===== src/rtl/muldiv_sequencer.sv =====
// rtl/muldiv_sequencer.sv - RV32M multiply/divide sequencer; MULDIV_FAST_MUL_EN selects a single-cycle multiplier
module muldiv_sequencer #(
    parameter int XLEN = 32
) (
    input  logic            CLK,
    input  logic            RESET,
    input  logic            START,
    input  logic [2:0]      FUNC3,
    input  logic [XLEN-1:0] OPERAND1,
    input  logic [XLEN-1:0] OPERAND2,
    input  logic            FLUSH,
    output logic [XLEN-1:0] RESULT,
    output logic            DONE,
    output logic            BUSY,
    output logic            STALL
);

    localparam int              CW       = $clog2(XLEN);
    localparam logic [CW-1:0]   CNT_LAST = CW'(XLEN - 1);
    localparam logic [XLEN-1:0] INT_MIN  = {1'b1, {(XLEN-1){1'b0}}};

    typedef enum logic [1:0] {
        S_IDLE = 2'd0,
        S_MUL  = 2'd1,
        S_DIV  = 2'd2,
        S_DONE = 2'd3
    } state_t;

    state_t            state_q, state_d;
    logic [1:0]        sel_q, sel_d;        // FUNC3[1:0]; FUNC3[2] is implied by the state
    logic              neg_q, neg_d;        // negate the magnitude result at the end
    logic [CW-1:0]     cnt_q, cnt_d;
    logic [XLEN-1:0]   opb_q, opb_d;        // multiplicand magnitude, or divisor magnitude
    logic [2*XLEN-1:0] acc_q, acc_d;        // {hi, lo}: product, or {remainder, quotient}
    logic [XLEN-1:0]   result_q, result_d;

    logic              op1_signed, op2_signed;
    logic              op1_neg, op2_neg;
    logic [XLEN-1:0]   op1_mag, op2_mag;
    logic [XLEN:0]     div_shift, div_diff;

    // Signedness per op: MULH both, MULHSU rs1 only, DIV/REM both, the rest unsigned
    assign op1_signed = FUNC3[2] ? ~FUNC3[0] : (FUNC3[1] ^ FUNC3[0]);
    assign op2_signed = FUNC3[2] ? ~FUNC3[0] : (FUNC3[1:0] == 2'b01);
    assign op1_neg    = op1_signed & OPERAND1[XLEN-1];
    assign op2_neg    = op2_signed & OPERAND2[XLEN-1];
    assign op1_mag    = op1_neg ? -OPERAND1 : OPERAND1;
    assign op2_mag    = op2_neg ? -OPERAND2 : OPERAND2;

`ifdef MULDIV_FAST_MUL_EN
    logic [2*XLEN-1:0] mul_full;
    assign mul_full = {{XLEN{1'b0}}, opb_q} * {{XLEN{1'b0}}, acc_q[XLEN-1:0]};
`else
    logic [XLEN:0] mul_sum;
    // Shift-add: add the multiplicand into the high half when the current multiplier bit is set
    assign mul_sum = {1'b0, acc_q[2*XLEN-1:XLEN]} + (acc_q[0] ? {1'b0, opb_q} : '0);
`endif

    // Restoring step: shift the next dividend bit into the remainder and trial-subtract
    assign div_shift = {acc_q[2*XLEN-1:XLEN], acc_q[XLEN-1]};
    assign div_diff  = div_shift - {1'b0, opb_q};

    function automatic logic [XLEN-1:0] mul_pick(input logic [2*XLEN-1:0] prod,
                                                  input logic neg, input logic low);
        logic [2*XLEN-1:0] p;
        p = neg ? -prod : prod;
        return low ? p[XLEN-1:0] : p[2*XLEN-1:XLEN];
    endfunction

    function automatic logic [XLEN-1:0] div_pick(input logic [2*XLEN-1:0] qr,
                                                  input logic neg, input logic rem);
        logic [XLEN-1:0] r;
        r = rem ? qr[2*XLEN-1:XLEN] : qr[XLEN-1:0];
        return neg ? -r : r;
    endfunction

    // State register and datapath registers
    always_ff @(posedge CLK) begin
        if (RESET) begin
            state_q  <= S_IDLE;
            sel_q    <= '0;
            neg_q    <= 1'b0;
            cnt_q    <= '0;
            opb_q    <= '0;
            acc_q    <= '0;
            result_q <= '0;
        end else begin
            state_q  <= state_d;
            sel_q    <= sel_d;
            neg_q    <= neg_d;
            cnt_q    <= cnt_d;
            opb_q    <= opb_d;
            acc_q    <= acc_d;
            result_q <= result_d;
        end
    end

    // Next-state logic, operand capture, iteration and result formation
    always_comb begin
        state_d  = state_q;
        sel_d    = sel_q;
        neg_d    = neg_q;
        cnt_d    = cnt_q;
        opb_d    = opb_q;
        acc_d    = acc_q;
        result_d = result_q;

        case (state_q)
            S_IDLE: begin
                if (START && !FLUSH) begin
                    sel_d = FUNC3[1:0];
                    cnt_d = '0;
                    neg_d = (FUNC3[2] && FUNC3[1]) ? op1_neg : (op1_neg ^ op2_neg);
                    if (!FUNC3[2]) begin
                        opb_d   = op1_mag;
                        acc_d   = {{XLEN{1'b0}}, op2_mag};
                        state_d = S_MUL;
                    end else if (OPERAND2 == '0) begin
                        result_d = FUNC3[1] ? OPERAND1 : '1;
                        state_d  = S_DONE;
                    end else if (!FUNC3[0] && OPERAND1 == INT_MIN && OPERAND2 == '1) begin
                        result_d = FUNC3[1] ? '0 : INT_MIN;
                        state_d  = S_DONE;
                    end else begin
                        opb_d   = op2_mag;
                        acc_d   = {{XLEN{1'b0}}, op1_mag};
                        state_d = S_DIV;
                    end
                end
            end
            S_MUL: begin
`ifdef MULDIV_FAST_MUL_EN
                acc_d    = mul_full;
                result_d = mul_pick(mul_full, neg_q, sel_q == 2'b00);
                state_d  = S_DONE;
`else
                acc_d = {mul_sum, acc_q[XLEN-1:1]};
                cnt_d = cnt_q + CW'(1);
                if (cnt_q == CNT_LAST) begin
                    result_d = mul_pick(acc_d, neg_q, sel_q == 2'b00);
                    state_d  = S_DONE;
                end
`endif
            end
            S_DIV: begin
                if (!div_diff[XLEN]) begin
                    acc_d = {div_diff[XLEN-1:0], acc_q[XLEN-2:0], 1'b1};
                end else begin
                    acc_d = {div_shift[XLEN-1:0], acc_q[XLEN-2:0], 1'b0};
                end
                cnt_d = cnt_q + CW'(1);
                if (cnt_q == CNT_LAST) begin
                    result_d = div_pick(acc_d, neg_q, sel_q[1]);
                    state_d  = S_DONE;
                end
            end
            S_DONE: begin
                state_d = S_IDLE;
            end
            default: begin
                state_d = S_IDLE;
            end
        endcase

        // A redirect kills whatever is in flight and keeps the last delivered result
        if (FLUSH) begin
            state_d  = S_IDLE;
            result_d = result_q;
        end
    end

    assign RESULT = result_q;
    assign DONE   = (state_q == S_DONE);
    assign BUSY   = (state_q == S_MUL) || (state_q == S_DIV);
    assign STALL  = ((state_q == S_IDLE) && START && !FLUSH) || BUSY;

endmodule


===== config.mk =====
export PLATFORM = asap7
export DESIGN_NAME = muldiv_sequencer
export DESIGN_NICKNAME = d
export VERILOG_FILES = /design/src/rtl/muldiv_sequencer.sv
export SDC_FILE = /design/constraint.sdc
export NUM_CORES = 1
export LEC_CHECK = 0
export BUFFER_PORTS_ARGS = -buffer_cell BUFx4_ASAP7_75t_R
export CORE_MARGIN = 1.2
export CORE_UTILIZATION = 50
export CORNER = TC
export CTS_CLUSTER_DIAMETER = 8
export DETAILED_ROUTE_END_ITERATION = 16
export PLACE_DENSITY_LB_ADDON = 0.25
export SYNTH_ARGS = -nofsm -noshare
export SYNTH_HDL_FRONTEND = slang
export SYNTH_SLANG_ARGS = --single-unit
export TNS_END_PERCENT = 30

===== constraint.sdc =====
# times in ps, capacitances in fF
create_clock -name CLK -period 1080 [get_ports CLK]
set_input_delay 0 -clock CLK [delete_from_list [all_inputs] [get_ports CLK]]
set_output_delay 0 -clock CLK [all_outputs]
set_load 1 [all_outputs]

==> flow_summary_export.csv, run 1 <==
group,metric,value,unit
outcome,run_status,"complete, no violations",
setup_path,setup.worst_path.start_class,"flop",
setup_path,critical_path.max_stage_delay,105,ps
timing,maxClockFrequency,1139,MHz
pwr,pwr-share-clk,0.242,
detailed_routing,vias_per_cell,9.411,
cells_and_area,antenna_cells_inserted,0,
yosys,ys_seq_area_frac,0.1368,
cells_and_area,finalInstanceArea,309.0,um^2
floorplan,ios,106,
cts,post_cts.resized_instances,0,
setup_path,reg2regPathDepth,16,
detailed_routing,drt-wirelength-per-cell,3.217,um
pwr,cellLeakagePower,277.5,nW
cts,cts.repair_timing.setup_buffer_count,0,
setup_path,critical_path_peak_fanout,35,
cells_and_area,area_growth_syn_to_fin,5.010,%
timing,setup_tns,0,ps
timing,timing.clock.skew,13.41,ps
yosys,synth_top_area_share,0.1368,
grt,grt_pass1_wl,12920,um
setup_path,cp_top_family,"compound AO/OA/AOI/OAI gates",
timing,max_slew_violation_total_from_the_final_report,0,
detailed_routing,count_of_vias_placed_by_the_detailed_router,26040,
place,placed_area,295.0,um^2
pwr,pwr_density_cell,2768,nW/um^2
grt,groute.usage.overall,0.1466,
setup_path,setup.worst_path.end_class,"flop",
pwr,peakVddDrop,1692,uV
yosys,yosysWarnings,1,
setup_path,cp.buffers_inverters,1,
yosys,yosys_cell_types,40,
pwr,p_switching,347.3,uW
yosys,synthTopCellsByArea,"DFFHQNx1_ASAP7_75t_R (14%), XNOR2x2_ASAP7_75t_R (12%), OA211x2_ASAP7_75t_R (6.8%)",
yosys,post_synth_most_frequent_cells,"BUFx2_ASAP7_75t_R (232), XNOR2x2_ASAP7_75t_R (220), AO21x1_ASAP7_75t_R (186), OA211x2_ASAP7_75t_R (172), OR3x1_ASAP7_75t_R (163)",
cts,post_cts_hold_buffer_count,78,
timing,final_period_minus_worst_setup_slack,877.9,ps
pwr,comb_power_share,0.522,
timing,timing.final.setup_violations,0,
place,final_weighted_congestion_of_routability_driven_global_placement,0.6291,
setup_path,path_class,"reg -> reg",
floorplan,floorplan.initialDensity,0.5061,
cts,cts-buffers-inserted,17,
cts,clockBufferDepth,2,
grt,grt-ovfl-total,0,
cells_and_area,finish.net_count,2649,
cts,cts_htree_levels,4,
pwr,pint,507.6,uW
pwr,seqPwrFrac,0.236,
yosys,postSynthCellCount,2585,
floorplan,die_h,26.66,um
cts,cts_root_buffer,"BUFx8_ASAP7_75t_R",
yosys,flops_latches_synth,138,
setup_path,critical_path_depth,16,
detailed_routing,final_antenna_net_count,0,
yosys,synth_fp_nets,2658,
yosys,synth_adder_area_share,0.01655,
yosys,postSynthAreaPerCell,0.1138,um^2
setup_path,cells_along_the_critical_path,"INVx1 -> OA211x2 -> AO221x1 -> OA22x2 -> AO21x1 -> AOI21x1 -> OA21x2 -> XNOR2x2 -> AND3x1 -> OA31x2 -> AND4x1 -> AND5x1 -> AO21x1 -> XNOR2x2 -> AO221x1 -> OA211x2",
cts,clock_latency,89,ps
floorplan,rows,89,
yosys,post_synth_xor_area_fraction,0.1521,
cts,clock_tree_from_tritoncts,"built",
place,port-buffer-count,105,
detailed_routing,drt_drc_violations_left,0,
timing,layout_worst_path_cycle_share,0.8129,
setup_path,worst-r2r-setup-slack,202,ps
worst_hold_path,timing.hold.worst.class,"in -> reg",
floorplan,fp.dieW,26.66,um
setup_path,required_time_of_the_critical_path,1154,ps
detailed_routing,drt_pass1_iterations,4,
yosys,postSynth.topFlopCell,"DFFHQNx1_ASAP7_75t_R",
grt,grt_pass1_vias,22200,
timing,tightest_slew,294.0,ps
place,preCtsSetupSlack,232.6,ps
run,number_of_maximum_capacitance_violations,0,
place,dpl_hpwl,6602,um
cells_and_area,drive_above_1_share,0.4330,
detailed_routing,postRouteWirelength,8902,um
timing,finalHoldViolations,0,
cells_and_area,non_filler_instance_count_after_layout,2767,
yosys,synth.most_common_cell,"BUFx2_ASAP7_75t_R",
yosys,post_synth_and_or_nand_nor_area_fraction,0.3027,
detailed_routing,drt_iter0_drc,855,
place,number_of_placed_cells_counting_well_taps,2655,
floorplan,core_area,581.3,um^2
timing,final.hold.worst_slack,1.751,ps
cts,clk_pin_slew,14,ps
timing,pnr_worst_setup_slack,202.1,ps
timing,slew_headroom,0.08128,
timing,rsz0062_at_grt,"no",
setup_path,arr_time_crit_path,952,ps
yosys,synth_compound_area_frac,0.3106,
worst_hold_path,hold_path_depth,4,
cts,clock_sinks,138,
yosys,yosysTopAreaCell,"DFFHQNx1_ASAP7_75t_R",
setup_path,critPathSlowestCell,"XNOR2x2_ASAP7_75t_R",
grt,grt_start_max_net_pins,79,
yosys,postSynth.asyncResetShare,0,
yosys,main_combinational_cell_family_by_area_after_synthesis,"compound AO/OA/AOI/OAI gates",
yosys,synth_area,294.2,um^2
floorplan,floorplan.die_area,710.6,um^2
pwr,netSwitchingFraction,0.4061,
-- cells in the final DEF (no fill, tap or decap), types with 12 or more instances in the layout --
master and count:
AO21x1_ASAP7_75t_R 186, MAJx2_ASAP7_75t_R 34, BUFx3_ASAP7_75t_R 19, OAI22x1_ASAP7_75t_R 15
OR5x1_ASAP7_75t_R 28, BUFx4_ASAP7_75t_R 105, AO22x1_ASAP7_75t_R 12, OA211x2_ASAP7_75t_R 172
NAND2x1_ASAP7_75t_R 162, XOR2x2_ASAP7_75t_R 59, AOI21x1_ASAP7_75t_R 37, OAI21x1_ASAP7_75t_R 41
OR2x2_ASAP7_75t_R 73, OR4x1_ASAP7_75t_R 37, OR3x1_ASAP7_75t_R 163, OA21x2_ASAP7_75t_R 129
AND3x1_ASAP7_75t_R 159, BUFx16f_ASAP7_75t_R 16, AO32x1_ASAP7_75t_R 13, BUFx2_ASAP7_75t_R 81
DFFHQNx1_ASAP7_75t_R 136, AO221x1_ASAP7_75t_R 52, INVx1_ASAP7_75t_R 157, AND2x2_ASAP7_75t_R 155
NOR3x1_ASAP7_75t_R 13, NOR2x1_ASAP7_75t_R 99, AND4x1_ASAP7_75t_R 66, XNOR2x2_ASAP7_75t_R 220
AOI211x1_ASAP7_75t_R 68
-- state kept, by name (all words and copies together), names as in the netlist --
name,flops
RESULT,32
acc_q,64
cnt_q,5
neg_q,1
opb_q,32
sel_q,2
state_q,2
-- layout make-up --
cell class	count	area [um^2]
multi-input combinational	2056	230.1
fill	3020	272.4
clock buffer	19	5.817
inverter	158	6.926
tap	178	5.190
timing repair buffer	205	18.36
sequential	138	40.30
clock inverter	13	2.304
-- power by group through the flow --
stage | registers [mW] | logic [mW] | clock network (mW)
2_1_floorplan | 0.179 | 0.405 | 0
3_3_place_gp | 0.205 | 0.429 | 0
3_5_place_dp | 0.206 | 0.431 | 0
4_1_cts | 0.201 | 0.438 | 0.207
5_1_grt | 0.203 | 0.458 | 0.213
6_report | 0.202 | 0.446 | 0.207
-- worst min-delay path, cell delays in order --
cell,delay [ps]
BUFx4_ASAP7_75t_R,22
AO21x1_ASAP7_75t_R,21
AND4x1_ASAP7_75t_R,42
AOI211x1_ASAP7_75t_R,15
-- final timing paths --
| path | start | endpoint |
|---|---|---|
| setup reg to reg | acc_q[39] | RESULT[31] |
| hold reg to reg | RESULT[21] | RESULT[21] |
| setup / recovery | acc_q[39] | RESULT[31] |
| hold / removal | FUNC3[1] | RESULT[0] |
-- per-stage QoR --
stage	total power, mW	util
global placement	0.6337	0.5074
detailed placement	0.6370	0.5074
finish	0.8552	0.5315
global route	0.8740	0.5315
CTS	0.8465	0.5312
floorplan	0.5839	-
-- cell families (layout without fill, tap and decap cells) --
group | after synthesis | count (layout)
compound gates | 769 | 769
xor+xnor | 279 | 279
fa+ha+maj | 36 | 36
buf+inv | 391 | 395
flops | 138 | 138
simple gates | 972 | 972
-- per-layer routing --
layer  vias up  wire length, um  part of all wire  global-route usage
M2       14320             3056              0.34              0.3295
M1        9286                -                 -                   -
M4         224             1118              0.13             0.03768
M6           2                1           0.00011                   0
M5           4              262             0.029             0.03511
M3        2205             4459              0.50              0.3074
M7           -                4           0.00045                   0
(Power assumes the default switching activity.)
==> inputs of run 2 (changes only) <==
==> constraint.sdc (replaced) <==
# times in ps, capacitances in fF
create_clock -name CLK -period 915 [get_ports CLK]
set_input_delay 0 -clock CLK [delete_from_list [all_inputs] [get_ports CLK]]
set_output_delay 0 -clock CLK [all_outputs]
set_load 1 [all_outputs]
==> run 2 against run 1 <==
Effect of this change: clock power rose by 51%; fmax rose by 3.0%; register-to-register slack got worse by 140 ps; the run now ends with slew limit unresolved; die area did not move; design area rose by 1.1%; global-route usage fell by 0.066 points; via count fell by 0.13%; wire length rose by 0.42%; final cell count rose by 0.76%; largest power group unchanged; utilization rose by 0.60 points; sequential power rose by 15%; first-iteration DRC count fell by 6.5%.
==> flow_summary_export.csv, run 2 (synthesis results as in run 1) <==
group,metric,value,unit
pwr,peakVddDrop,1729,uV
cells_and_area,area_growth_syn_to_fin,6.204,%
detailed_routing,drt_pass1_iterations,5,
detailed_routing,postRouteWirelength,8939,um
place,final_weighted_congestion_of_routability_driven_global_placement,0.6349,
timing,timing.clock.skew,16.48,ps
grt,grt_pass1_vias,22100,
setup_path,cp_common_cell,"AO21x1_ASAP7_75t_R",
place,port-buffer-count,105,
setup_path,cp_top_family,"compound AO/OA/AOI/OAI gates",
cts,post_cts.resized_instances,0,
setup_path,required_time_of_the_critical_path,986,ps
setup_path,arr_time_crit_path,923,ps
timing,setup_tns,0,ps
cells_and_area,register_containing_the_most_flip_flops_in_the_final_layout,"acc_q",
floorplan,die_h,26.66,um
cts,clock_tree_from_tritoncts,"built",
setup_path,path_class,"reg -> reg",
setup_path,cells_along_the_critical_path,"INVx1 -> AND2x2 -> FAx1 -> MAJx2 -> OA21x2 -> AO21x1 -> AO21x1 -> AOI21x1 -> OA21x2 -> XNOR2x2 -> AND3x1 -> OA31x2 -> AND3x1 -> AND5x1 -> AO21x1 -> XNOR2x2 -> AO221x1 -> OA211x2",
detailed_routing,vias_per_cell,9.327,
grt,grt_start_max_net_pins,103,
cts,clockBufferDepth,2,
pwr,pwr_density_cell,3465,nW/um^2
grt,grt-ovfl-total,0,
outcome,violations,"slew limit",
setup_path,critical_path_depth,18,
pwr,overall_power,1.083,mW
cts,clock_sinks,138,
floorplan,ios,106,
cts,cts.repair_timing.setup_buffer_count,0,
detailed_routing,drt_iter0_drc,799,
run,number_of_maximum_capacitance_violations,0,
cells_and_area,nFillCells,3050,
floorplan,rows,89,
setup_path,setup.worst_path.end_class,"flop",
detailed_routing,count_of_vias_placed_by_the_detailed_router,26010,
timing,final_period_minus_worst_setup_slack,852.3,ps
cts,cts-buffers-inserted,17,
setup_path,setup.worst_path.start_class,"flop",
cells_and_area,largest_register_ffs,64,
cts,cts_root_buffer,"BUFx8_ASAP7_75t_R",
detailed_routing,drt-wirelength-per-cell,3.206,um
timing,finalHoldViolations,0,
timing,slew_headroom,-0.04095,
setup_path,reg2regPathDepth,18,
timing,max_slew_violation_total_from_the_final_report,19,
place,dpl_hpwl,6692,um
floorplan,core_area,581.3,um^2
timing,layout_worst_path_cycle_share,0.9315,
setup_path,critPathSlowestCell,"XNOR2x2_ASAP7_75t_R",
timing,rsz0062_at_grt,"no",
floorplan,floorplan.initialDensity,0.5061,
cts,clk_pin_slew,14,ps
grt,groute.usage.overall,0.1459,
cells_and_area,final_common_cell,"XNOR2x2_ASAP7_75t_R",
pwr,cellLeakagePower,285.1,nW
cells_and_area,drive_above_1_share,0.4375,
timing,timing.final.setup_violations,0,
cells_and_area,antenna_cells_inserted,0,
worst_hold_path,hold_path_depth,5,
floorplan,fp.dieW,26.66,um
worst_hold_path,timing.hold.worst.class,"in -> reg",
cells_and_area,leading_cell_types_in_the_layout_fill_and_taps_excluded,"XNOR2x2_ASAP7_75t_R (220), AO21x1_ASAP7_75t_R (186), OA211x2_ASAP7_75t_R (172)",
floorplan,floorplan.die_area,710.6,um^2
timing,tightest_slew,333.1,ps
detailed_routing,drt_drc_violations_left,0,
setup_path,critical_path.max_stage_delay,104,ps
grt,grt_pass1_wl,12950,um
setup_path,critical_path_peak_fanout,35,
cts,post_cts_hold_buffer_count,85,
outcome,run_status,"complete, but fails checks",
setup_path,cp.buffers_inverters,1,
cts,clock_latency,91,ps
cells_and_area,finish.net_count,2671,
cts,cts_htree_levels,4,
timing,maxClockFrequency,1173,MHz
detailed_routing,final_antenna_net_count,0,
run 2: routing by layer:
layer	GRT usage	vias up	wire length [um]
M5	0.02935	4	249
M3	0.3067	2157	4470
M7	0	-	0
M1	-	9329	-
M2	0.3329	14290	3087
M6	0	0	1
M4	0.03654	222	1130
run 2: where the power goes:
group / total (mW) / internal, mW / switching (mW)
clock network: 0.313 / 0.216 / 0.0968
logic: 0.538 / 0.261 / 0.277
registers: 0.232 / 0.197 / 0.0341
run 2: per-stage QoR:
stage / setup WS (ps) / cell area [um^2] / utilization / cells / hold slack (ps)
4_1_cts: 80.38 / 312.5 / 0.5375 / 2788 / 0.4491
5_1_grt: 46.75 / 312.5 / 0.5375 / 2788 / 0.06487
3_5_place_dp: 97.80 / 296.7 / 0.5103 / 2672 / 42.76
3_3_place_gp: 118.0 / 296.7 / 0.5103 / 2672 / 42.23
6_report: 62.72 / 312.5 / 0.5375 / 2788 / 1.118
2_1_floorplan: 103.2 / 294.2 / - / 2585 / 14.25
run 2: layout make-up:
cell class	count	area (um^2)	area share
clock inverter	4	0.6269	0.002006
tap	178	5.190	0.01661
inverter	158	6.926	0.02216
timing repair buffer	227	20.38	0.06523
clock buffer	27	8.981	0.02874
sequential	138	40.30	0.1290
multi-input combinational	2056	230.1	0.7363
run 2: worst register-to-register path, delay by kind of cell (launching register included):
kind	cells	stage delay (ps)
fa+ha+maj	2	68
flops	1	77
xor+xnor	2	146
buf+inv	1	36
compound gates	9	331
simple gates	4	177
run 2: worst paths after layout:
path	to	from	slack, ps
worst max-delay path	RESULT[31]	opb_q[0]	63
worst min-delay path	opb_q[27]	OPERAND2[27]	1
worst max register to register	RESULT[31]	opb_q[0]	63
worst min register to register	RESULT[23]	RESULT[23]	59
